--- config.mk ---
export PLATFORM = asap7
export DESIGN_NAME = tdm_decoder
export DESIGN_NICKNAME = d
export VERILOG_FILES = /design/src/rtl/tdm_decoder.sv
export SDC_FILE = /design/constraint.sdc
export NUM_CORES = 1
export LEC_CHECK = 0
export BUFFER_PORTS_ARGS = -buffer_cell BUFx4_ASAP7_75t_R
export CORE_UTILIZATION = 23
export CORNER = BC
export CTS_CLUSTER_SIZE = 40
export DETAILED_ROUTE_END_ITERATION = 12
export HOLD_SLACK_MARGIN = 6.0
export PLACE_DENSITY = 0.39
export SLEW_MARGIN = 10
export SYNTH_ARGS = -nofsm -noshare
export SYNTH_HDL_FRONTEND = slang
export SYNTH_SLANG_ARGS = --single-unit
--- constraint.sdc ---
# times in ps, capacitances in fF
create_clock -name clk -period 251 [get_ports clk]
set_clock_uncertainty 15 [all_clocks]
set_input_delay 12.55 -clock clk [delete_from_list [all_inputs] [get_ports clk]]
set_output_delay 12.55 -clock clk [all_outputs]
set_load 1 [all_outputs]
--- src/rtl/tdm_decoder.sv ---
// Receive side of the 3-channel TDM link: frames the serial stream on sync_in and
// recovers three channel words. Optional err_count output under TDM_DECODER_ERR_CNT_EN.
module tdm_decoder #(
  parameter int unsigned CH_WIDTH    = 8,
  parameter int unsigned LOCK_FRAMES = 2
) (
  input  logic                clk,
  input  logic                rst,
  input  logic                serial_in,
  input  logic                sync_in,
  output logic [CH_WIDTH-1:0] channel1,
  output logic [CH_WIDTH-1:0] channel2,
  output logic [CH_WIDTH-1:0] channel3,
  output logic                frame_valid,
  output logic                locked,
  output logic                frame_err
`ifdef TDM_DECODER_ERR_CNT_EN
  ,
  output logic [15:0]         err_count
`endif
);

  localparam int unsigned FrameLen = 3 * CH_WIDTH;
  localparam int unsigned CntW     = $clog2(FrameLen);
  localparam logic [CntW-1:0] LastCnt = CntW'(FrameLen - 1);
  localparam logic [CntW-1:0] OneCnt  = CntW'(1);
  localparam logic [3:0]      LockThr = 4'(LOCK_FRAMES);

  typedef enum logic [0:0] {StHunt, StShift} state_e;

  state_e              state_q;
  logic [CntW-1:0]     cnt_q;
  logic [FrameLen-2:0] shift_q;
  logic [3:0]          good_q;
  logic [3:0]          good_inc;
  logic                err_hit;
  logic [FrameLen-2:0] first_bit;

  assign good_inc  = (good_q >= LockThr) ? good_q : good_q + 4'd1;
  assign first_bit = {{(FrameLen - 2){1'b0}}, serial_in};

  // Early sync mid-frame, or no sync where a frame boundary is due.
  assign err_hit = (state_q == StShift) && (sync_in ? (cnt_q != '0) : (cnt_q == '0));

  always_ff @(posedge clk or posedge rst) begin
    if (rst) begin
      state_q     <= StHunt;
      cnt_q       <= '0;
      shift_q     <= '0;
      good_q      <= '0;
      channel1    <= '0;
      channel2    <= '0;
      channel3    <= '0;
      frame_valid <= 1'b0;
      locked      <= 1'b0;
      frame_err   <= 1'b0;
    end else begin
      frame_valid <= 1'b0;
      frame_err   <= 1'b0;
      if (err_hit) begin
        frame_err <= 1'b1;
        good_q    <= '0;
        locked    <= 1'b0;
      end
      unique case (state_q)
        StHunt: begin
          if (sync_in) begin
            shift_q <= first_bit;
            cnt_q   <= OneCnt;
            state_q <= StShift;
          end
        end
        StShift: begin
          if (sync_in) begin
            // Any sync restarts framing here; a partial frame is dropped.
            shift_q <= first_bit;
            cnt_q   <= OneCnt;
          end else if (cnt_q == '0) begin
            state_q <= StHunt;
          end else if (cnt_q == LastCnt) begin
            {channel1, channel2, channel3} <= {shift_q, serial_in};
            frame_valid <= 1'b1;
            good_q      <= good_inc;
            locked      <= (good_inc >= LockThr);
            cnt_q       <= '0;
          end else begin
            shift_q <= {shift_q[FrameLen-3:0], serial_in};
            cnt_q   <= cnt_q + OneCnt;
          end
        end
      endcase
    end
  end

`ifdef TDM_DECODER_ERR_CNT_EN
  always_ff @(posedge clk or posedge rst) begin
    if (rst) begin
      err_count <= '0;
    end else if (err_hit && (err_count != 16'hFFFF)) begin
      err_count <= err_count + 16'd1;
    end
  end
`endif

endmodule

======== Word level (Yosys, flattened, before mapping) ========
Cells that the tools add are included.
storage, ports and cells
  flip-flop bits (word level) ............. 60
  input bits .............................. 4
  logic and storage cells ................. 58
cells by class
  add/subtract/negate cells ............... 2
  order comparisons ....................... 2
  equal/unequal tests ..................... 4
  muxes and demuxes ....................... 31
  bitwise operators ....................... 3
  reduce and logical (&&, ||, !) cells .... 6
operator list
  cell                                                 count
  two-way mux 23 bit                                   4
  one-hot mux 23 bit (2 select lines)                  1
  two-way mux 4 bit                                    6
  two-way mux 5 bit                                    4
  two-way mux 1 bit                                    14
  one-hot mux 5 bit (2 select lines)                   1
  >= comparator 4 x 2 -> 1 bit, second input constant  2
  inequality test 3 bit, second input constant         2
  adder 5 x 1 -> 5 bit, second input constant          1
  equality test 5 bit, second input constant           1
  logical NOT 5 bit                                    1
  nonzero test 5 bit                                   1
  adder 4 x 1 -> 4 bit, second input constant          1
  AND reduction 4 bit                                  1
  inverter 1 bit                                       3
  AND reduction 3 bit                                  1
  inequality test 2 bit, second input constant         1
  one-hot mux 1 bit (2 select lines)                   1
  AND reduction 2 bit                                  1
  logical AND 1 bit                                    1

======== Logic depth before layout (Yosys ltp) ========
Gate-level depths: netlist of the first run.
  depth in word-level cells ............... 8
  gate-level depth with buffers ........... 6
  depth with buffers taken out ............ 5

======== Worst setup path after synthesis of the first run ========
No wires, ideal clock.
  path type ............................... reg-to-reg
  from .................................... register cnt_q[0]
  to ...................................... register channel1[0]
  data arrival time ....................... 176.5 ps
  required time ........................... 221.3 ps
  path slack .............................. 44.9 ps
  stages on the path, launching flop included .. 6
  path through ............................ DFFASRHQNx1 -> OR3x1 -> OR5x1 -> INVx3 -> BUFx2 -> OA21x2
on the way
  word-level cells in the longest chain between the ends .. 3
  elaborated cells on any way between the ends .. 4
RTL lines
  element                                   line  source
  start, declared                           32    logic [CntW-1:0] cnt_q;
  start signal, assigned                    69    cnt_q <= OneCnt;
  start signal, assigned                    77    cnt_q <= OneCnt;
  start signal, assigned                    88    cnt_q <= cnt_q + OneCnt;
  logical NOT 5 bit                         78    end else if (cnt_q == '0) begin
  inverter 1 bit (no source line)           n/a
  AND reduction 4 bit (no source line) (*)  n/a
  end signal, assigned                      81    {channel1, channel2, channel3} <= {shift_q, serial_in};
  end, declared                             11    output logic [CH_WIDTH-1:0] channel1,
Mark *: on every way between the ends. The rest lies on a longest branch, timed or not.
A chain may end at the register's enable or synchronous reset.

======== Worst setup path in the final report of the first run ========
  from .................................... register cnt_q[1]
  to ...................................... register channel1[4]
The elaborated chain is that of the path after synthesis.

==> impl_summary.log, run 1 <==
INFO  metric vdd.ir_drop.worst = 2.96 mV
INFO  metric detailedPlace.worstSlack = 29.4 ps
INFO  metric multi_input_comb_area = 12.4 µm²
INFO  metric total_via_count_in_the_routed_design = 2384
INFO  metric worst_skew_pair.late_latency = 47 ps
INFO  metric fin_util = 30.0%
INFO  metric synth_comb_area_leader = compound AO/OA/AOI/OAI gates
INFO  metric drv.max_cap_violation_count = 0
INFO  metric syn_area = 37.9 µm²
INFO  metric crit_chain = OR3x1 -> OR5x1 -> INVx3 -> BUFx6f -> OA21x2
INFO  metric cts_inserted_buffers = 9
INFO  metric routed_wirelength = 721 µm
INFO  metric cts-root-to-sink-buffers = 2
INFO  metric worst_slack = 23.5 ps
INFO  metric worst-path-max-fanout = 25
INFO  metric die-height = 14.8 µm
INFO  metric grt_start_max_net_pins = 30
INFO  metric grt_pass1_wl = 1190 µm
INFO  metric drtIter0Drc = 65
INFO  metric synth_simple_gate_area_share = 14.9%
INFO  metric final_hold_viol_count = 0
INFO  metric io_buffer_count = 30
INFO  metric critical-path-slowest-cell = DFFASRHQNx1_ASAP7_75t_R
INFO  metric layout.area.seq = 22.7 µm²
INFO  metric cts_tree = done
INFO  metric worst_setup_path_start_kind = flop
INFO  metric final_setup_violating_endpoints = 0
INFO  metric final_cell_area = 48.8 µm²
INFO  metric post-route-drc-count = 0
INFO  metric numPlacedInstances = 406
INFO  metric synthXorXnorAreaFrac = 0.424%
INFO  metric fin_hold_ws = 10.0 ps
INFO  metric via_per_inst = 5.49
INFO  metric timing_worst_setup_path_type = reg -> reg
INFO  metric cts.hold.buffers_added = 12
INFO  metric detail_route.wl_per_cell = 1.66 µm
INFO  metric layout_min_cycle_time = 228 ps
INFO  metric min_period_over_period = 90.7%
INFO  metric yosys_register_bits = 60
INFO  metric syn-instance-count = 227
INFO  metric clock-sinks = 60
INFO  metric synth_seq_area_share = 60.1%
INFO  metric setup_repair_after_global_routing_missed_its_margin = false
INFO  metric layout.filler_cells = 796
INFO  metric worst_ep_required_time = 270 ps
INFO  metric post_layout_nonfiller_instances = 434
INFO  metric critical-path-max-stage-delay = 56 ps
INFO  metric floorplan.io_pins = 31
INFO  metric synth_compound_gate_area_share = 17.4%
INFO  metric final_net_count = 339
INFO  metric m2_length = 319 µm
INFO  metric post_synth.cell_area_avg = 0.167 µm²
INFO  metric crit_arrival = 246 ps
INFO  metric grt_pass1_vias = 2296
INFO  metric htree_num_levels = 3
INFO  metric cts_post_setup_buffers_inserted = 0
INFO  metric postRouteAntennaNets = 0
INFO  metric die_area = 220 µm²
INFO  metric m4_length = 29 µm
INFO  metric max_slew_margin = 65.8%
INFO  metric synth_warnings = 1
INFO  metric firstDrtPassIters = 2
INFO  metric setup_tns_after_final_layout = 0 ps
INFO  metric run_status = complete, no violations
INFO  metric synthAdderAreaFrac = 0%
INFO  metric place.gp.congestion = 0.503
INFO  metric detailedPlacementHpwl = 485 µm
INFO  metric globalRouteTotalUtil = 4.33%
INFO  metric antenna_cells_inserted = 0
INFO  metric synth.lib_cells_used.distinct = 26
INFO  metric chipWidth = 14.8 µm
INFO  metric worstMarginPinSlew = 110 ps
INFO  metric crit_path_end_kind = flop
INFO  metric critPathTopFamily = simple AND/OR/NAND/NOR gates
INFO  metric share_of_layout_cells_above_drive_strength_1 = 29.7%
INFO  metric max_freq = 4390 MHz
INFO  metric areaGrowthSynthToFinish = 28.8%
INFO  metric core-area = 162 µm²
INFO  metric route.m3.wl = 345 µm
INFO  metric cts.root.buffer_cell = BUFx4_ASAP7_75t_R
INFO  metric placementRows = 47
INFO  metric finalPower = 0.728 mW
INFO  metric cts-resized-gates = 0
INFO  metric initial_utilization = 23.3%
INFO  metric grt.overflow.total = 0
INFO  metric critPathBufInv = 2
INFO  metric power.density = 14900 nW/µm²
INFO  metric hold_class = in -> reg
INFO  metric place_area = 46.1 µm²
INFO  metric cts.reportedPaths.clkPinSlew = 17 ps
INFO  metric static-leakage-power = 21.0 nW
INFO  metric slew_violations = 0
## final timing paths
kind                            slack (ps)        start          end  depth (start not counted)
min in group asynchronous               12          rst   shift_q[2]                          6
max in group asynchronous              165          rst  shift_q[11]                          6
worst min register to register          25  shift_q[22]  shift_q[22]                          1
worst min-delay path                    10      sync_in     cnt_q[4]                          5
worst max register to register          23     cnt_q[1]  channel1[4]                          5
worst max-delay path                    23     cnt_q[1]  channel1[4]                          5
## flip-flops by register name, summed over array words and instances, names as in the netlist
signal,count
channel2,8
shift_q,23
frame_valid,1
frame_err,1
channel3,8
locked,1
state_q,1
cnt_q,5
channel1,8
good_q,4
## kinds of logic after synthesis
| logic type | Yosys count |
|---|---|
| and+or+nand+nor | 60 |
| AOI/OAI and AO/OA | 56 |
| other | 1 |
| DFF | 60 |
| xor gates and xnor gates | 1 |
| buffers and inverters | 49 |
## area by class of cell
type	count	area share (%)
Inverter	36	3.32
Tap cell	94	5.62
Timing Repair Buffer	51	10.0
Clock buffer	11	2.84
Clock inverter	5	0.807
Sequential cell	60	46.6
Tie cell	60	5.38
Multi-Input combinational cell	117	25.4
## synth_stat cells
cell type | count | area share (%)
DFFASRHQNx1_ASAP7_75t_R | 60 | 60
INVx1_ASAP7_75t_R | 35 | 4.0
NAND2x1_ASAP7_75t_R | 29 | 6.7
OA21x2_ASAP7_75t_R | 24 | 6.5
OAI22x1_ASAP7_75t_R | 14 | 5.4
OAI21x1_ASAP7_75t_R | 9 | 2.8
OR5x1_ASAP7_75t_R | 9 | 2.8
BUFx2_ASAP7_75t_R | 7 | 1.3
AND3x1_ASAP7_75t_R | 6 | 1.4
BUFx3_ASAP7_75t_R | 5 | 1.2
OR3x1_ASAP7_75t_R | 5 | 1.2
OR2x2_ASAP7_75t_R | 4 | 0.92
AO21x1_ASAP7_75t_R | 3 | 0.69
NOR2x1_ASAP7_75t_R | 3 | 0.69
AOI21x1_ASAP7_75t_R | 2 | 0.62
OA211x2_ASAP7_75t_R | 2 | 0.62
AND2x2_ASAP7_75t_R | 1 | 0.23
AND5x1_ASAP7_75t_R | 1 | 0.31
AO221x1_ASAP7_75t_R | 1 | 0.39
AOI211x1_ASAP7_75t_R | 1 | 0.46
BUFx6f_ASAP7_75t_R | 1 | 0.39
INVx3_ASAP7_75t_R | 1 | 0.19
NOR3x1_ASAP7_75t_R | 1 | 0.42
OR4x1_ASAP7_75t_R | 1 | 0.27
TIEHIx1_ASAP7_75t_R | 1 | 0.12
XNOR2x2_ASAP7_75t_R | 1 | 0.42
## layout by cell type (no fill, tap or decap), drive strengths merged, types with 2 or more instances in the layout
| master | count |
|---|---|
| OA21 | 24 |
| BUF | 62 |
| OA211 | 2 |
| NOR2 | 3 |
| OR2 | 4 |
| AND3 | 6 |
| OR5 | 9 |
| AOI21 | 2 |
| AO21 | 3 |
| DFFASRHQN | 60 |
| OR3 | 5 |
| OAI21 | 9 |
| NAND2 | 29 |
| TIEHI | 60 |
| OAI22 | 14 |
| INV | 41 |
## per-layer routing
metal / GRT usage [%] / vias to the layer above / share of wire (%)
M1: - / 909 / -
M2: 10.0 / 1369 / 44
M3: 7.72 / 76 / 48
M4: 1.50 / 30 / 4.0
M5: 2.15 / 0 / 3.6
M6: 0 / 0 / 0
M7: 0 / - / 0
## worst min-delay path, cell delays in order
cell and delay (ps):
BUFx2_ASAP7_75t_R 10, BUFx2_ASAP7_75t_R 11, BUFx4_ASAP7_75t_R 18, BUFx2_ASAP7_75t_R 23, AOI21x1_ASAP7_75t_R 8
## where the power goes
group | internal, mW | switching [mW]
registers | 0.269 | 0.0154
logic | 0.0591 | 0.0888
clock network | 0.150 | 0.146
total | 0.478 | 0.251
No activity file was read; power rests on OpenSTA's default activity.
==> run 2, diff against run 1 <==
PLACE_DENSITY = unset   (was 0.39)
==> run 2 against run 1 <==
Flip-flop and latch count is the same. Sequential share of layout area rose by 0.13 points. Via count grew 1.1%. Critical path depth is the same. Die area did not move. Clock power shrank 4%. Core utilization down 0.081 points. Non-clock buffer count down 1. Routed wire length decreased by 5.0%. Sequential power about the same. Highest routed layer unchanged.
==> impl_summary.log, run 2 (same netlist as run 1, synthesis figures left out) <==
INFO  metric chipWidth = 14.8 µm
INFO  metric worst_skew_pair.late_latency = 46 ps
INFO  metric setup_tns_after_final_layout = 0 ps
INFO  metric firstDrtPassIters = 2
INFO  metric cts-resized-gates = 0
INFO  metric fin_hold_ws = 7.64 ps
INFO  metric route.m3.wl = 361 µm
INFO  metric antenna_cells_inserted = 0
INFO  metric grt_pass1_vias = 2331
INFO  metric finalPower = 0.715 mW
INFO  metric drv.max_cap_violation_count = 0
INFO  metric placementRows = 47
INFO  metric power.density = 14700 nW/µm²
INFO  metric clock-sinks = 60
INFO  metric detail_route.wl_per_cell = 1.59 µm
INFO  metric share_of_layout_cells_above_drive_strength_1 = 29.3%
INFO  metric place.gp.congestion = 0.535
INFO  metric timing_worst_setup_path_type = reg -> reg
INFO  metric critical-path-slowest-cell = DFFASRHQNx1_ASAP7_75t_R
INFO  metric post-route-drc-count = 0
INFO  metric globalRouteTotalUtil = 4.01%
INFO  metric final_hold_viol_count = 0
INFO  metric htree_num_levels = 3
INFO  metric worst_setup_path_start_kind = flop
INFO  metric worstReg2RegStart = cnt_q[2]
INFO  metric vdd.ir_drop.worst = 3.91 mV
INFO  metric critical-path-max-stage-delay = 54 ps
INFO  metric largest_register_ffs = 23
INFO  metric highest_metal_layer_with_signal_wires = M5
INFO  metric grt.overflow.total = 0
INFO  metric most-common-layout-cells = 60 x DFFASRHQNx1_ASAP7_75t_R, 60 x TIEHIx1_ASAP7_75t_R, 39 x BUFx4_ASAP7_75t_R
INFO  metric cts-root-to-sink-buffers = 2
INFO  metric grt_pass1_wl = 1140 µm
INFO  metric drtIter0Drc = 92
INFO  metric min_period_over_period = 93.5%
INFO  metric m2_length = 264 µm
INFO  metric static-leakage-power = 20.8 nW
INFO  metric postRouteAntennaNets = 0
INFO  metric cts.reportedPaths.clkPinSlew = 14 ps
INFO  metric routed_wirelength = 685 µm
INFO  metric worstReg2RegEnd = shift_q[9]
INFO  metric registers.top_by_ff_count = shift_q
INFO  metric fin_util = 30.0%
INFO  metric die-height = 14.8 µm
INFO  metric cts.root.buffer_cell = BUFx4_ASAP7_75t_R
INFO  metric final_setup_violating_endpoints = 0
INFO  metric reg2reg_setup_slack = 16 ps
INFO  metric critical_path.startpoint = cnt_q[2]
INFO  metric hold_class = in -> async
INFO  metric areaGrowthSynthToFinish = 28.5%
INFO  metric max_freq = 4260 MHz
INFO  metric io_buffer_count = 30
INFO  metric layout_min_cycle_time = 235 ps
INFO  metric detailedPlacementHpwl = 469 µm
INFO  metric die_area = 220 µm²
INFO  metric timing.critical_path.to = shift_q[9]
INFO  metric cts_inserted_buffers = 9
INFO  metric worst_ep_required_time = 266 ps
INFO  metric grt_start_max_net_pins = 52
INFO  metric setup_repair_after_global_routing_missed_its_margin = false
INFO  metric crit_arrival = 250 ps
INFO  metric slew_violations = 0
INFO  metric core-area = 162 µm²
INFO  metric initial_utilization = 23.3%
INFO  metric worstMarginPinSlew = 128 ps
INFO  metric total_via_count_in_the_routed_design = 2411
INFO  metric final_net_count = 338
INFO  metric reg2regPathDepth = 5
INFO  metric floorplan.io_pins = 31
INFO  metric via_per_inst = 5.58
INFO  metric crit_path_end_kind = flop
INFO  metric crit_chain = AND5x1 -> OR2x2 -> OAI21x1 -> BUFx3 -> OAI22x1
INFO  metric max_slew_margin = 60.1%
INFO  metric worst-path-max-fanout = 22
INFO  metric m4_length = 44 µm
INFO  metric run_status = complete, no violations
INFO  metric cts_tree = done
## run 2: changes by cell type in the layout (fill, tap and decap cells not counted)
| cell | delta |
|---|---|
| BUFx12_ASAP7_75t_R | -1 |
| INVx3_ASAP7_75t_R | -1 |
| BUFx8_ASAP7_75t_R | +2 |
| BUFx3_ASAP7_75t_R | -1 |
| INVx4_ASAP7_75t_R | -1 |
## run 2: worst min-delay path by stage
stage / cells after the start / slack (ps) / end
finish: 6 / 8 / channel1[2]
global route: 6 / 8 / channel1[1]
CTS: 6 / 6 / channel1[2]
detailed placement: 2 / 13 / channel1[2]
global placement: 2 / 13 / channel1[1]
floorplan: 1 / 0.5 / shift_q[0]
## run 2: area by class of cell
class                      instances  area, µm²
fill                             756        114
sequential                        60       22.7
multi-input combinational        117       12.4
timing repair buffer              50       4.81
tap                               94       2.74
tie                               60       2.62
inverter                          36       1.62
clock buffer                      12       1.50
clock inverter                     3      0.233
## run 2: layer usage
layer | vias up | track usage, %
M2 | 1391 | 8.45
M7 | - | 0
M5 | 0 | 1.14
M1 | 906 | -
M6 | 0 | 0
M4 | 26 | 1.83
M3 | 88 | 8.12
## run 2: power breakdown
part	leakage (nW)	switching, mW	internal, mW
logic	12.9	0.0887	0.0575
registers	6.55	0.0154	0.269
clock network	1.38	0.130	0.154
total	20.8	0.235	0.481
## run 2: metrics by stage
stage / cells / worst slack, ps / area (µm²)
3_5_place_dp: 405 / 26.3 / 46.0
6_report: 432 / 16.3 / 48.7
5_1_grt: 432 / 16.1 / 48.7
3_3_place_gp: 405 / 29.4 / 46.0
4_1_cts: 432 / 23.5 / 48.7
2_1_floorplan: 286 / 44.9 / 40.4
## run 2: worst max-delay path: cells and delay by family, from the launching register on
family	cells	cell delay (ps)
simple gates	2	70
buf+inv	1	30
compound gates	2	31
flops	1	54
## run 2: repair_timing
item / in CTS / in global routing
hold buffers: 12 / 0
setup endpoints to repair: 0 / 0
endpoints found under the hold margin: 27 / 0
setup buffers: 0 / 0
==> run 3, diff against run 2 <==
PLACE_DENSITY = 0.4   (was unset)
SKIP_CTS_REPAIR_TIMING = 1   (was unset)
==> run 3 against run 2 <==
Routed wire length is 2.8% higher. First-iteration DRC count is 50% lower. Critical path depth stayed put. Critical endpoint is now channel1[5]. Largest cell class unchanged.
==> impl_summary.log, run 3 (same netlist as run 1, synthesis figures left out) <==
INFO  metric critical-path-slowest-cell = DFFASRHQNx1_ASAP7_75t_R
INFO  metric globalRouteTotalUtil = 4.14%
INFO  metric run_status = complete, no violations
INFO  metric crit_path_end_kind = flop
INFO  metric intPower = 0.478 mW
INFO  metric seq_power_share = 39.3%
INFO  metric layout_min_cycle_time = 224 ps
INFO  metric htree_num_levels = 3
INFO  metric grt_pass1_vias = 2208
INFO  metric place_area = 46.2 µm²
INFO  metric post_layout_nonfiller_instances = 436
INFO  metric fin_util = 30.1%
INFO  metric registers.top_by_ff_count = shift_q
INFO  metric critPathBufInv = 2
INFO  metric cts.reportedPaths.clkPinSlew = 14 ps
INFO  metric detail_route.wl_per_cell = 1.61 µm
INFO  metric final_hold_viol_count = 0
INFO  metric timing_worst_setup_path_type = reg -> reg
INFO  metric power.switching_fraction = 33.4%
INFO  metric combinational_fraction_of_design_power = 21.5%
INFO  metric post-route-drc-count = 0
INFO  metric slew_violations = 0
INFO  metric most-common-layout-cells = 60 x DFFASRHQNx1_ASAP7_75t_R, 60 x TIEHIx1_ASAP7_75t_R, 39 x BUFx4_ASAP7_75t_R
INFO  metric static-leakage-power = 20.9 nW
INFO  metric worstMarginPinSlew = 72.6 ps
INFO  metric crit_arrival = 241 ps
INFO  metric via_per_inst = 5.51
INFO  metric largest_register_ffs = 23
INFO  metric final_net_count = 341
INFO  metric worst_setup_path_start_kind = flop
INFO  metric max_slew_margin = 77.3%
INFO  metric m2_length = 298 µm
INFO  metric detailedPlacementHpwl = 467 µm
INFO  metric cts_inserted_buffers = 9
INFO  metric route.m3.wl = 345 µm
INFO  metric min_period_over_period = 89.1%
INFO  metric setup_tns_after_final_layout = 0 ps
INFO  metric io_buffer_count = 30
INFO  metric power.density = 14700 nW/µm²
INFO  metric postRouteAntennaNets = 0
INFO  metric critical_path.startpoint = cnt_q[2]
INFO  metric share_of_layout_cells_above_drive_strength_1 = 30.1%
INFO  metric hold_class = in -> reg
INFO  metric crit_chain = OR3x1 -> OR5x1 -> INVx3 -> BUFx6f -> OA21x2
INFO  metric placementRows = 47
INFO  metric antenna_cells_inserted = 0
INFO  metric die_area = 220 µm²
INFO  metric firstDrtPassIters = 3
INFO  metric grt.overflow.total = 0
INFO  metric m4_length = 36 µm
INFO  metric areaGrowthSynthToFinish = 29.1%
INFO  metric clock-sinks = 60
INFO  metric chipWidth = 14.8 µm
INFO  metric vdd.ir_drop.worst = 2.76 mV
INFO  metric critical-path-max-stage-delay = 54 ps
INFO  metric final_setup_violating_endpoints = 0
INFO  metric drv.max_cap_violation_count = 0
INFO  metric cts.root.buffer_cell = BUFx4_ASAP7_75t_R
INFO  metric core-area = 162 µm²
INFO  metric numPlacedInstances = 407
INFO  metric place.gp.congestion = 0.508
INFO  metric max_freq = 4470 MHz
INFO  metric worstReg2RegStart = cnt_q[2]
INFO  metric worst_ep_required_time = 269 ps
INFO  metric cts_tree = done
INFO  metric timing.hold.worst.start = sync_in
INFO  metric initial_utilization = 23.3%
INFO  metric routed_wirelength = 704 µm
INFO  metric total_switching_power = 0.240 mW
INFO  metric final_cell_area = 48.9 µm²
INFO  metric drtIter0Drc = 46
INFO  metric critPathTopFamily = simple AND/OR/NAND/NOR gates
INFO  metric worst-path-max-fanout = 21
INFO  metric cts-root-to-sink-buffers = 2
INFO  metric setup_repair_after_global_routing_missed_its_margin = false
INFO  metric grt_pass1_wl = 1140 µm
INFO  metric total_via_count_in_the_routed_design = 2401
INFO  metric die-height = 14.8 µm
INFO  metric floorplan.io_pins = 31
INFO  metric pwr-share-clk = 39.2%
INFO  metric fin_hold_ws = 10.6 ps
INFO  metric worst_skew_pair.late_latency = 46 ps
INFO  metric grt_start_max_net_pins = 32
run 3: power by group through the flow:
stage               clock (mW)  combinational, mW  sequential (mW)
finish                   0.282              0.154            0.283
global route             0.301              0.164            0.284
CTS                      0.289              0.150            0.283
detailed placement           0              0.150            0.289
global placement             0              0.150            0.289
floorplan                    0              0.107            0.293
run 3: area by class of cell:
class	count	area, µm²
clock buffers	13	1.47
clock inverters	3	0.233
fillers	826	114
inverters	36	1.62
multi-input cells	117	12.4
flip-flops and latches	60	22.7
well taps	94	2.74
tie cells	60	2.62
repair buffers	53	5.06
run 3: final timing paths:
| kind | slack (ps) | endpoint | depth (start not counted) |
|---|---|---|---|
| worst max register to register | 27 | channel1[5] | 5 |
| worst max-delay path | 27 | channel1[5] | 5 |
| max in group asynchronous | 151 | shift_q[8] | 7 |
| worst min-delay path | 11 | cnt_q[4] | 5 |
| worst min register to register | 24 | shift_q[22] | 1 |
| min in group asynchronous | 15 | channel2[3] | 6 |
run 3: routing by layer:
metal	track usage (%)	part of all wire, %
M7	0	0
M4	2.15	5.1
M3	7.78	49
M2	8.89	42
M5	1.54	3.1
M6	0	0
run 3: stage by stage:
stage / setup WS [ps] / power [mW]
2_1_floorplan: 44.9 / 0.400
3_3_place_gp: 33.5 / 0.440
3_5_place_dp: 30.8 / 0.439
4_1_cts: 29.4 / 0.723
5_1_grt: 21.5 / 0.748
6_report: 27.3 / 0.718
run 3: worst register-to-register path, stage by stage (launching register included):
cell and delay, ps:
DFFASRHQNx1_ASAP7_75t_R 54, OR3x1_ASAP7_75t_R 25, OR5x1_ASAP7_75t_R 46, INVx3_ASAP7_75t_R 20, BUFx6f_ASAP7_75t_R 25, OA21x2_ASAP7_75t_R 26
